<file path="src/rtl/seg_scan_ctrl_if.sv">
// Bus between the scan controller and its neighbours: the display word,
// the load strobe and blanking control go in; the per-digit drive for the
// seven_segment decoder and the frame pulse come out.
interface seg_scan_ctrl_if;
  logic        load;
  logic [31:0] value_in;
  logic        blank_lz;
  logic [3:0]  num;
  logic [2:0]  sel;
  logic        blank;
  logic        frame_done;

  // Side that supplies words and reads back the digit drive
  modport master (
    output load, value_in, blank_lz,
    input  num, sel, blank, frame_done
  );

  // The scan controller itself
  modport slave (
    input  load, value_in, blank_lz,
    output num, sel, blank, frame_done
  );
endinterface

</file>
<file path="src/rtl/seg_scan_ctrl.sv">
// Multiplexed 8-digit hex display scanner. A prescaler steps the digit
// index once every REFRESH_DIV cycles. New words wait in a pending buffer
// and are copied to the display register only when the scan wraps, so a
// frame never mixes digits from two different words.
module seg_scan_ctrl #(
  parameter int REFRESH_DIV = 100000,
  parameter int NUM_DIGITS  = 8
) (
  input  logic              clk,
  input  logic              rst,
  seg_scan_ctrl_if.slave    bus
);

  localparam int          CNT_W    = (REFRESH_DIV > 1) ? $clog2(REFRESH_DIV) : 1;
  localparam logic [CNT_W-1:0] CNT_LAST = CNT_W'(REFRESH_DIV - 1);
  localparam logic [2:0]  SEL_LAST = 3'(NUM_DIGITS - 1);

  logic [CNT_W-1:0] cnt_q, cnt_d;
  logic [2:0]       sel_q, sel_d;
  logic [31:0]      disp_q, disp_d;
  logic [31:0]      pend_q, pend_d;
  logic             pendValid_q, pendValid_d;
  logic [3:0]       num_q, num_d;
  logic             blank_q, blank_d;
  logic             frameDone_q, frameDone_d;
  logic             step;
  logic             boundary;

  // Next-state logic: prescaler, digit index, double buffer and the digit
  // outputs, which are derived from the next sel/display so that digit 0
  // of a new frame already shows the new word.
  always_comb begin
    step        = (cnt_q == CNT_LAST);
    boundary    = step && (sel_q == SEL_LAST);
    cnt_d       = step ? '0 : cnt_q + CNT_W'(1);
    sel_d       = sel_q;
    disp_d      = disp_q;
    pend_d      = pend_q;
    pendValid_d = pendValid_q;

    if (step) begin
      sel_d = (sel_q == SEL_LAST) ? 3'd0 : sel_q + 3'd1;
    end

    if (bus.load) begin
      pend_d = bus.value_in;
    end

    if (boundary) begin
      if (bus.load) begin
        disp_d = bus.value_in;
      end else if (pendValid_q) begin
        disp_d = pend_q;
      end
      pendValid_d = 1'b0;
    end else if (bus.load) begin
      pendValid_d = 1'b1;
    end

    num_d = disp_d[{sel_d, 2'b00} +: 4];

    blank_d = bus.blank_lz && (sel_d != 3'd0);
    for (int i = 0; i < 8; i++) begin
      if ((i < NUM_DIGITS) && (i >= int'(sel_d)) && (disp_d[4*i +: 4] != 4'd0)) begin
        blank_d = 1'b0;
      end
    end

    frameDone_d = boundary;
  end

  // State and output registers with synchronous reset; reset also drops
  // any load presented in the same cycle.
  always_ff @(posedge clk) begin
    if (rst) begin
      cnt_q       <= '0;
      sel_q       <= 3'd0;
      disp_q      <= 32'd0;
      pend_q      <= 32'd0;
      pendValid_q <= 1'b0;
      num_q       <= 4'd0;
      blank_q     <= 1'b0;
      frameDone_q <= 1'b0;
    end else begin
      cnt_q       <= cnt_d;
      sel_q       <= sel_d;
      disp_q      <= disp_d;
      pend_q      <= pend_d;
      pendValid_q <= pendValid_d;
      num_q       <= num_d;
      blank_q     <= blank_d;
      frameDone_q <= frameDone_d;
    end
  end

  assign bus.sel        = sel_q;
  assign bus.num        = num_q;
  assign bus.blank      = blank_q;
  assign bus.frame_done = frameDone_q;

endmodule

</file>
<file path="src/flat_wrapper.sv">
// flat-port wrapper written by rule: the top's interface ports become plain ports
module seg_scan_ctrl_flat 
#(
  parameter int REFRESH_DIV = 100000,
  parameter int NUM_DIGITS  = 8
)
  (clk, rst, bus_load, bus_value_in, bus_blank_lz, bus_num, bus_sel, bus_blank, bus_frame_done);
  seg_scan_ctrl_if bus_i ();
  input  logic clk;
  input  logic rst;
  input wire logic [$bits(bus_i.load)-1:0] bus_load;
  input wire logic [$bits(bus_i.value_in)-1:0] bus_value_in;
  input wire logic [$bits(bus_i.blank_lz)-1:0] bus_blank_lz;
  output wire logic [$bits(bus_i.num)-1:0] bus_num;
  output wire logic [$bits(bus_i.sel)-1:0] bus_sel;
  output wire logic [$bits(bus_i.blank)-1:0] bus_blank;
  output wire logic [$bits(bus_i.frame_done)-1:0] bus_frame_done;
  assign bus_i.load = bus_load;
  assign bus_i.value_in = bus_value_in;
  assign bus_i.blank_lz = bus_blank_lz;
  assign bus_num = bus_i.num;
  assign bus_sel = bus_i.sel;
  assign bus_blank = bus_i.blank;
  assign bus_frame_done = bus_i.frame_done;
  seg_scan_ctrl #(.REFRESH_DIV(REFRESH_DIV), .NUM_DIGITS(NUM_DIGITS)) u_core (.clk(clk), .rst(rst), .bus(bus_i));
endmodule
</file>
<file path="config.mk">
export PLATFORM = ihp-sg13g2
export DESIGN_NAME = seg_scan_ctrl_flat
export DESIGN_NICKNAME = d
export VERILOG_FILES = /design/src/rtl/seg_scan_ctrl_if.sv /design/src/rtl/seg_scan_ctrl.sv /design/src/flat_wrapper.sv
export SDC_FILE = /design/constraint.sdc
export NUM_CORES = 1
export LEC_CHECK = 0
export ABC_AREA = 1
export CORE_ASPECT_RATIO = 1.5
export CORE_MARGIN = 24
export CORE_UTILIZATION = 30
export CTS_BUF_LIST = sg13g2_buf_16
export DETAILED_ROUTE_END_ITERATION = 7
export DONT_BUFFER_PORTS = 1
export GPL_ROUTABILITY_DRIVEN = 0
export PLACE_DENSITY = 0.47
export SETUP_SLACK_MARGIN = 0.3
export SYNTH_ARGS = -nofsm -noshare
export SYNTH_HDL_FRONTEND = slang
export SYNTH_SLANG_ARGS = --single-unit
</file>
<file path="constraint.sdc">
create_clock -name clk -period 2.1 [get_ports clk]
set_clock_uncertainty 0.05 [all_clocks]
set_input_delay 0.42 -clock clk [delete_from_list [all_inputs] [get_ports clk]]
set_output_delay 0.42 -clock clk [all_outputs]
set_load 0.01 [all_outputs]
</file>
==> flow_summary.json, run 1 <==
{
  "synthDistinctLibCells": 30,
  "rows": 55,
  "arrival_ps": 1740,
  "swShare_pct": 15.3,
  "grt_overflow": 0,
  "hold_ws_ps": 213,
  "core-area_um2": 29500,
  "switching_power_mw": 0.651,
  "cts-root-buf": "buf_16",
  "netlist_area_um2": 9120,
  "stdcell_count": 774,
  "syn2layout_area_growth_pct": 20.1,
  "seqCellArea_um2": 4470,
  "start_util_pct": 30.9,
  "finalPower_mw": 4.27,
  "finalInstanceArea_um2": 10900,
  "crit_type": "register to register",
  "routed_wirelength_um": 18400,
  "worstMarginPinSlew_ps": 253,
  "ant_nets": 0,
  "setup_violations": 0,
  "p_leak_nw": 1200,
  "cpMaxStageDelayCell": "dfrbpq_2",
  "internal_power_mw": 3.62,
  "clockBufferDepth": 2,
  "first_iter_violations": 145,
  "antenna_found_initial": 0,
  "drv_slew": 0,
  "clock_latency_ps": 220,
  "syn_inst": 618,
  "crit_top_cell": "nand2_2",
  "chipWidth_um": 190,
  "gr-usage-all-layers_pct": 5.08,
  "path_cells": "nand2_2, nor2b_2, nand3_1, buf_2, nor3_2, buf_2, nand2_2, nor3_2, nand2_2, nor2b_2, nand2_2, nor2_2, nand2_2, nor2b_2, and2_1, nor3_1",
  "slowest_delay_ps": 190,
  "die_area_um2": 49800,
  "hp-class": "input port to register",
  "place_ws_ps": 227,
  "fillCellCount": 1945,
  "htree_levels": 4,
  "cp_data_required_time_ps": 2150,
  "firstDrtPassIters": 4,
  "multiInputGateArea_um2": 4010,
  "end_kind": "register",
  "dp_cells": 713,
  "io-pin-count": 45,
  "clkPwrFrac_pct": 40.5,
  "hold_viol_final": 0,
  "wl_per_cell_um": 23.8,
  "nWellTaps": 0,
  "cts_sinks": 91,
  "vias": 4151,
  "io_buffers": 0,
  "p_seq_share_pct": 56.4,
  "setup-tns-final_ps": 0,
  "power_frac_comb_pct": 3.1,
  "dpl.hpwl_um": 13900,
  "grt_pass1_vias": 4312,
  "synth-seq-cells": 91,
  "slew_headroom_pct": 89.9,
  "numCtsBuffers": 17,
  "die_h_um": 261,
  "yosys_warnings": 1,
  "p_per_area_nw_per_um2": 390,
  "timing.fmax_mhz": 590,
  "final_util_pct": 37.1,
  "drc_errors": 0,
  "peakVddDrop_mv": 7.69,
  "grt_max_degree": 67,
  "clkTransAtPathRegs_ps": 30,
  "worstSetupStartpointType": "register",
  "synth-seq-area-share_pct": 48.9,
  "layout_setup_ws_ps": 406,
  "violations": "max-fanout violations",
  "drive_above_1_share_pct": 13.2,
  "final_cell_mix": "nand2_1 (117), tiehi (91), dfrbpq_1 (86)",
  "grt_setup_unrepaired": "true",
  "drv_fanout": 1,
  "antennaDiodeCount": 0,
  "nets": 807,
  "period_share_pct": 80.7,
  "maxCapViolCount": 0,
  "status": "complete, but fails checks",
  "period_needed_ps": 1690,
  "avgSynthCellArea_um2": 14.8,
  "grt_pass1_wl_um": 28600,
  "cts_tree": "done",
  "final_common_cell": "nand2_1",
  "via_per_inst": 5.36,
  "crit_buf_inv": 2,
  "cp_top_family": "simple AND/OR/NAND/NOR gates",
  "place_area_um2": 9670,
  "cp_max_fo": 4
}
## routing by layer
layer   track usage, %  vias to the layer above  wire length (µm)
Metal5               0                        -                 0
Metal4               0                        0               225
Metal3            7.22                       37              7130
Metal2            13.8                     1829             11000
Metal1               -                     2285                 -
## state kept, by name, summed over array words and instances (netlist names)
| name | flops |
|---|---|
| u_core.bus.frame_done | 1 |
| u_core.bus.blank | 1 |
| u_core.bus.sel | 3 |
| u_core.bus.num | 4 |
| u_core.pend_q | 32 |
| u_core.cnt_q | 17 |
| u_core.pendValid_q | 1 |
| u_core.disp_q | 32 |
## cell families (layout without fill, tap and decap cells)
group	Yosys count	count (layout)	share of synthesized area (%)
mux	24	24	4.80
simple gates	287	287	25.4
flops	91	91	48.9
buf+inv	91	157	7.88
other cells	1	91	0.0796
compound gates	124	124	12.9
## area by class of cell
class,instances,area share [%]
inverter,59,3.07
tie,91,6.03
sequential,91,40.8
multi-input combinational,435,36.6
clock inverter,5,0.249
timing repair buffer,76,6.15
clock buffer,17,7.04
## what timing repair did
action | in CTS | in global routing
setup endpoints to repair | 6 | 10
hold buffers | 0 | 0
setup buffers | 15 | 24
resized for setup | 4 | 40
pin swaps | 4 | 28
## Yosys cell counts
cell type,instances,area (µm²)
nand2b_2,1,14.5
inv_1,55,299
inv_2,4,29.0
nand4_1,4,43.5
nand2_1,124,900
dfrbpq_1,91,4460
a21oi_2,8,116
nor2b_1,1,9.07
buf_8,4,94.3
buf_2,1,9.07
nor3_2,4,65.3
buf_16,2,90.7
nor2_1,80,581
nor2_2,7,76.2
mux2_2,1,20.0
buf_1,23,167
nor2b_2,3,38.1
buf_4,2,29.0
mux2_1,23,417
tiehi,1,7.26
and2_1,11,99.8
and3_1,1,12.7
nand3_1,17,154
nand2_2,8,87.1
a22oi_1,4,43.4
o21ai_1,31,281
nor4_1,1,10.9
nor3_1,18,163
nand2b_1,7,63.5
a21oi_1,81,735
## worst reg2reg max path, stage delays in order, from the launching register on
cell      delay, ps
dfrbpq_2        190
nand2_2          50
nor2b_2          80
nand3_1         140
buf_2           120
nor3_2           80
buf_2           100
nand2_2          60
nor3_2          100
nand2_2          80
nor2b_2         100
nand2_2          80
nor2_2           80
nand2_2          60
nor2b_2          70
and2_1           90
nor3_1           30
## power by group through the flow
| stage | clock network (mW) | logic (mW) | registers (mW) |
|---|---|---|---|
| 3_3_place_gp | 0 | 0.130 | 2.42 |
| 2_1_floorplan | 0 | 0.118 | 2.42 |
| 5_1_grt | 1.84 | 0.155 | 2.41 |
| 4_1_cts | 1.77 | 0.131 | 2.40 |
| 3_5_place_dp | 0 | 0.131 | 2.42 |
| 6_report | 1.73 | 0.133 | 2.41 |
## worst paths after layout
check / cells after the start / slack [ps] / to / startpoint
max: 16 / 410 / u_core.cnt_q[16]$_SDFF_PP0_ / u_core.cnt_q[0]$_SDFF_PP0_
min: 1 / 210 / u_core.pend_q[24]$_SDFFE_PP0P_ / rst
max reg2reg: 16 / 410 / u_core.cnt_q[16]$_SDFF_PP0_ / u_core.cnt_q[0]$_SDFF_PP0_
min reg2reg: 2 / 240 / u_core.pend_q[1]$_SDFFE_PP0P_ / u_core.pend_q[1]$_SDFFE_PP0P_
No activity file was read; power rests on OpenSTA's default activity.
==> run 2: changes to the inputs <==
Settings changed: PLACE_DENSITY 0.47 to 0.49.
Clock period 2.1 ns to 1.4 ns, I/O delays scaled along.
==> run 2 against run 1 <==
  * The run ends with max-fanout violations, negative setup slack unresolved
  * Combinational power is 89% higher
  * Sequential cell count stayed put
  * Routed wire length is 5.7% higher
  * Register-to-register slack worse by 870 ps
  * Global-route usage is 0.27 points higher
  * Die area stayed put
  * Critical endpoint is now u_core.cnt_q[4]$_SDFF_PP0_
  * Largest cell class unchanged
==> flow_summary.json, run 2 (synthesis gave the netlist of run 1 again) <==
{
  "clkTransAtPathRegs_ps": 20,
  "numCtsBuffers": 17,
  "hold_path_depth": 1,
  "cp_max_fo": 3,
  "io-pin-count": 45,
  "peakVddDrop_mv": 5.43,
  "setup-tns-final_ps": -10920,
  "regToRegSetupSlack_ps": -460,
  "cp_data_required_time_ps": 1440,
  "switching_power_mw": 0.960,
  "start_util_pct": 30.9,
  "final_common_cell": "buf_1",
  "drv_fanout": 1,
  "wl_per_cell_um": 21.4,
  "maxCapViolCount": 0,
  "clock_latency_ps": 220,
  "antenna_found_initial": 0,
  "p_seq_share_pct": 56.2,
  "die_area_um2": 49800,
  "cts_sinks": 91,
  "reg_top3": "u_core.disp_q x32, u_core.pend_q x32, u_core.cnt_q x17",
  "hp-class": "input port to register",
  "die_h_um": 261,
  "hold_viol_final": 0,
  "metal2_usage_pct": 14.6,
  "routed_wirelength_um": 19400,
  "htree_levels": 4,
  "p_per_area_nw_per_um2": 507,
  "clockBufferDepth": 2,
  "worstMarginPinSlew_ps": 238,
  "busiest_layer": "Metal2",
  "worstSetupStartpointType": "register",
  "internal_power_mw": 5.46,
  "violations": "max-fanout violations, negative setup slack",
  "reg2regPathDepth": 24,
  "clkPwrFrac_pct": 39.9,
  "power_frac_comb_pct": 3.9,
  "gr-usage-all-layers_pct": 5.35,
  "drv_slew": 0,
  "nWellTaps": 0,
  "period_share_pct": 133,
  "ant_nets": 0,
  "layout_setup_ws_ps": -464,
  "drive_above_1_share_pct": 21.1,
  "cts_tree": "done",
  "core-area_um2": 29500,
  "grt_pass1_vias": 4716,
  "setup_violations": 47,
  "arrival_ps": 1900,
  "drc_errors": 0,
  "first_iter_violations": 173,
  "dpl.hpwl_um": 14400,
  "timing.fmax_mhz": 537,
  "nets": 941,
  "cts-root-buf": "buf_16",
  "io_buffers": 0,
  "antennaDiodeCount": 0,
  "grt_overflow": 0,
  "fillCellCount": 1872,
  "p_leak_nw": 1120,
  "place_ws_ps": -329,
  "chipWidth_um": 190,
  "via_per_inst": 5.07,
  "vias": 4605,
  "grt_pass1_wl_um": 30400,
  "use_metal4_pct": 0.106,
  "grt_max_degree": 67,
  "status": "complete, but fails checks",
  "firstDrtPassIters": 4,
  "crit_type": "register to register",
  "end_kind": "register",
  "syn2layout_area_growth_pct": 38.8,
  "final_cell_mix": "buf_1 (147), nand2_1 (105), tiehi (91)",
  "swShare_pct": 15.0,
  "grt_setup_unrepaired": "true",
  "use_metal3_pct": 7.46,
  "slew_headroom_pct": 90.5,
  "rows": 55,
  "period_needed_ps": 1860
}
run 2: cell types whose count changed in the layout (fill, tap and decap cells not counted), sizes merged:
cell | previous run | this run
buf | 93 | 227
run 2: cell type report:
type                    instances  area, µm²  area share [%]
multi-input cells             435       4230            33.4
flip-flops and latches         91       4460            35.2
tie cells                      91        660            5.22
clock inverters                 5       27.2           0.215
repair buffers                210       2130            16.8
clock buffers                  17        771            6.09
inverters                      59        372            2.94
run 2: power groups by stage:
stage | registers (mW) | clock network [mW] | logic (mW)
floorplan | 3.63 | 0 | 0.177
global placement | 3.63 | 0 | 0.218
detailed placement | 3.63 | 0 | 0.221
CTS | 3.60 | 2.62 | 0.239
global route | 3.61 | 2.72 | 0.283
finish | 3.60 | 2.56 | 0.251
run 2: worst paths after layout:
| kind | from | endpoint |
|---|---|---|
| worst max register to register | u_core.cnt_q[0]$_SDFF_PP0_ | u_core.cnt_q[4]$_SDFF_PP0_ |
| worst min-delay path | rst | u_core.pend_q[5]$_SDFFE_PP0P_ |
| worst max-delay path | u_core.cnt_q[0]$_SDFF_PP0_ | u_core.cnt_q[4]$_SDFF_PP0_ |
| worst min register to register | u_core.pend_q[7]$_SDFFE_PP0P_ | u_core.pend_q[7]$_SDFFE_PP0P_ |
run 2: stage by stage:
step | util [%] | area (µm²) | power, mW | hold slack, ps | instances
finish | 42.8 | 12700 | 6.42 | 73.3 | 908
global route | 42.8 | 12700 | 6.61 | 68.2 | 908
CTS | 40.3 | 11900 | 6.46 | 75.7 | 879
detailed placement | 35.9 | 10600 | 3.85 | 240 | 813
global placement | 35.9 | 10600 | 3.85 | 236 | 813
floorplan | - | 9800 | 3.80 | 198 | 708
run 2: repair_timing:
action                                  4_1_cts  5_1_grt
endpoints found under the hold margin         0        0
hold buffers                                  0        0
endpoints found under the setup margin       58       59
pin swaps                                    25       28
setup buffers                                44       29
resized for setup                            31      105
run 2: routing by layer:
metal	routed length, µm	vias up
Metal1	-	2569
Metal5	0	-
Metal2	11800	1966
Metal3	7160	70
Metal4	471	0
run 2: worst max-delay path: stages (launching register included):
cell and delay (ps):
dfrbpq_2 190, nand2_2 50, buf_2 80, nor2b_2 50, buf_1 70, buf_1 70, buf_1 60, buf_1 70
buf_1 60, buf_1 70, buf_1 70, buf_1 70, buf_1 60, buf_1 60, buf_2 70, buf_2 60
buf_1 60, buf_1 60, buf_1 70, buf_1 70, buf_2 80, nand2_2 50, inv_2 40, nor2_2 30
nor3_2 80
==> run 3: changes to the inputs <==
Settings changed: CORE_UTILIZATION 30 to 38, PLACE_DENSITY 0.49 to 0.59.
==> run 3 against run 2 <==
  * The flow still finishes with violations (max-fanout violations, negative setup slack)
  * Total power shrank 0.23%
  * Sequential power is essentially flat
  * Critical path type unchanged
  * Non-clock buffer count shrank 29
  * Sequential cell count is the same
==> flow_summary.json, run 3 (synthesis gave the netlist of run 1 again) <==
{
  "io-pin-count": 45,
  "ant_nets": 0,
  "layout_setup_ws_ps": -306,
  "nWellTaps": 0,
  "final_common_cell": "buf_1",
  "finalPower_mw": 6.40,
  "antennaDiodeCount": 0,
  "dp_cells": 817,
  "start_util_pct": 39.0,
  "hold_viol_final": 0,
  "grt_max_degree": 67,
  "wl_metal3_um": 6540,
  "syn2layout_area_growth_pct": 34.9,
  "cp_max_fo": 5,
  "hp-class": "input port to register",
  "finalInstanceArea_um2": 12300,
  "wl_metal2_um": 11500,
  "die_area_um2": 41500,
  "cp_data_required_time_ps": 1450,
  "cts-root-buf": "buf_16",
  "grt_pass1_wl_um": 29600,
  "numCtsBuffers": 17,
  "grt_pass1_vias": 4473,
  "place_area_um2": 10600,
  "final_cell_mix": "buf_1 (130), nand2_1 (111), tiehi (91)",
  "hold_ws_ps": 87.6,
  "cts_tree": "done",
  "metal4_length_um": 1040,
  "maxCapViolCount": 0,
  "drv_fanout": 1,
  "dpl.hpwl_um": 14100,
  "core-area_um2": 23400,
  "drc_errors": 0,
  "grt_setup_unrepaired": "true",
  "slew_headroom_pct": 91.0,
  "die_h_um": 238,
  "violations": "max-fanout violations, negative setup slack",
  "htree_levels": 4,
  "first_iter_violations": 258,
  "p_per_area_nw_per_um2": 521,
  "arrival_ps": 1750,
  "clockBufferDepth": 2,
  "clock_latency_ps": 210,
  "gr-usage-all-layers_pct": 6.19,
  "clkTransAtPathRegs_ps": 20,
  "drive_above_1_share_pct": 20.0,
  "via_per_inst": 5.24,
  "worstMarginPinSlew_ps": 225,
  "status": "complete, but fails checks",
  "antenna_found_initial": 0,
  "firstDrtPassIters": 4,
  "cts_sinks": 91,
  "nets": 912,
  "stdcell_count": 879,
  "vias": 4607,
  "period_share_pct": 122,
  "rows": 49,
  "end_kind": "register",
  "reg_top3": "u_core.disp_q x32, u_core.pend_q x32, u_core.cnt_q x17",
  "drv_slew": 0,
  "wl_per_cell_um": 21.8,
  "final_util_pct": 52.6,
  "peakVddDrop_mv": 19.1,
  "period_needed_ps": 1710,
  "grt_overflow": 0,
  "p_leak_nw": 762,
  "cts-hold-fix-buffers": 0,
  "io_buffers": 0,
  "crit_type": "register to register",
  "timing.fmax_mhz": 586,
  "setup_violations": 35,
  "worstSetupStartpointType": "register",
  "chipWidth_um": 174,
  "routed_wirelength_um": 19200
}
-- run 3: changes by cell type in the layout (fill, tap and decap cells not counted), sizes merged --
cell / change
buf: -29
-- run 3: where the power goes --
group | internal, mW | switching, mW
Clock | 1.76 | 0.795
Combinational | 0.103 | 0.135
Sequential | 3.59 | 0.0193
-- run 3: through the flow --
step           TNS [ps]  worst slack (ps)
2_1_floorplan     -1640              -228
3_3_place_gp      -3010              -366
3_5_place_dp      -3610              -381
4_1_cts           -4500              -287
5_1_grt           -9700              -421
6_report          -5110              -306
-- run 3: layer usage --
layer / global-route usage [%] / part of all wire, % / up-vias
Metal5: 0 / 0.30 / -
Metal4: 0 / 5.4 / 5
Metal3: 7.90 / 34 / 124
Metal2: 18.0 / 60 / 1976
Metal1: - / - / 2502
-- run 3: area by class of cell --
| class | instances | area, µm² |
|---|---|---|
| fill | 1359 | 11100 |
| sequential | 91 | 4470 |
| inverter | 59 | 350 |
| multi-input combinational | 435 | 4210 |
| clock inverter | 5 | 27.2 |
| timing repair buffer | 181 | 1810 |
| tie | 91 | 660 |
| clock buffer | 17 | 771 |
-- run 3: worst paths after layout --
check                                      start                        endpoint  slack, ps  cells past startpoint
hold reg to reg   u_core.pend_q[13]$_SDFFE_PP0P_  u_core.pend_q[13]$_SDFFE_PP0P_        240                      2
hold / removal                               rst     u_core.disp_q[9]$_SDFF_PP0_         90                      1
setup / recovery     u_core.cnt_q[12]$_SDFF_PP0_    u_core.bus.num[3]$_SDFF_PP0_       -310                     15
setup reg to reg     u_core.cnt_q[12]$_SDFF_PP0_    u_core.bus.num[3]$_SDFF_PP0_       -310                     15
-- run 3: repair_timing --
item / 4_1_cts / 5_1_grt
endpoints found under the hold margin: 0 / 0
pin swaps: 38 / 17
setup buffers: 31 / 9
resized for setup: 57 / 51
setup endpoints to repair: 56 / 59
-- run 3: critical path: stages (launching register included) --
cell and delay [ps]:
dfrbpq_1 180, nor2_1 80, nand2_1 80, nor2_2 60
nand2_1 70, nor3_2 110, nand3_1 150, buf_4 130
buf_2 90, buf_8 80, o21ai_1 150, nand2b_1 110
nand3_1 80, nand3_1 60, nand2_2 60, nor2_2 40
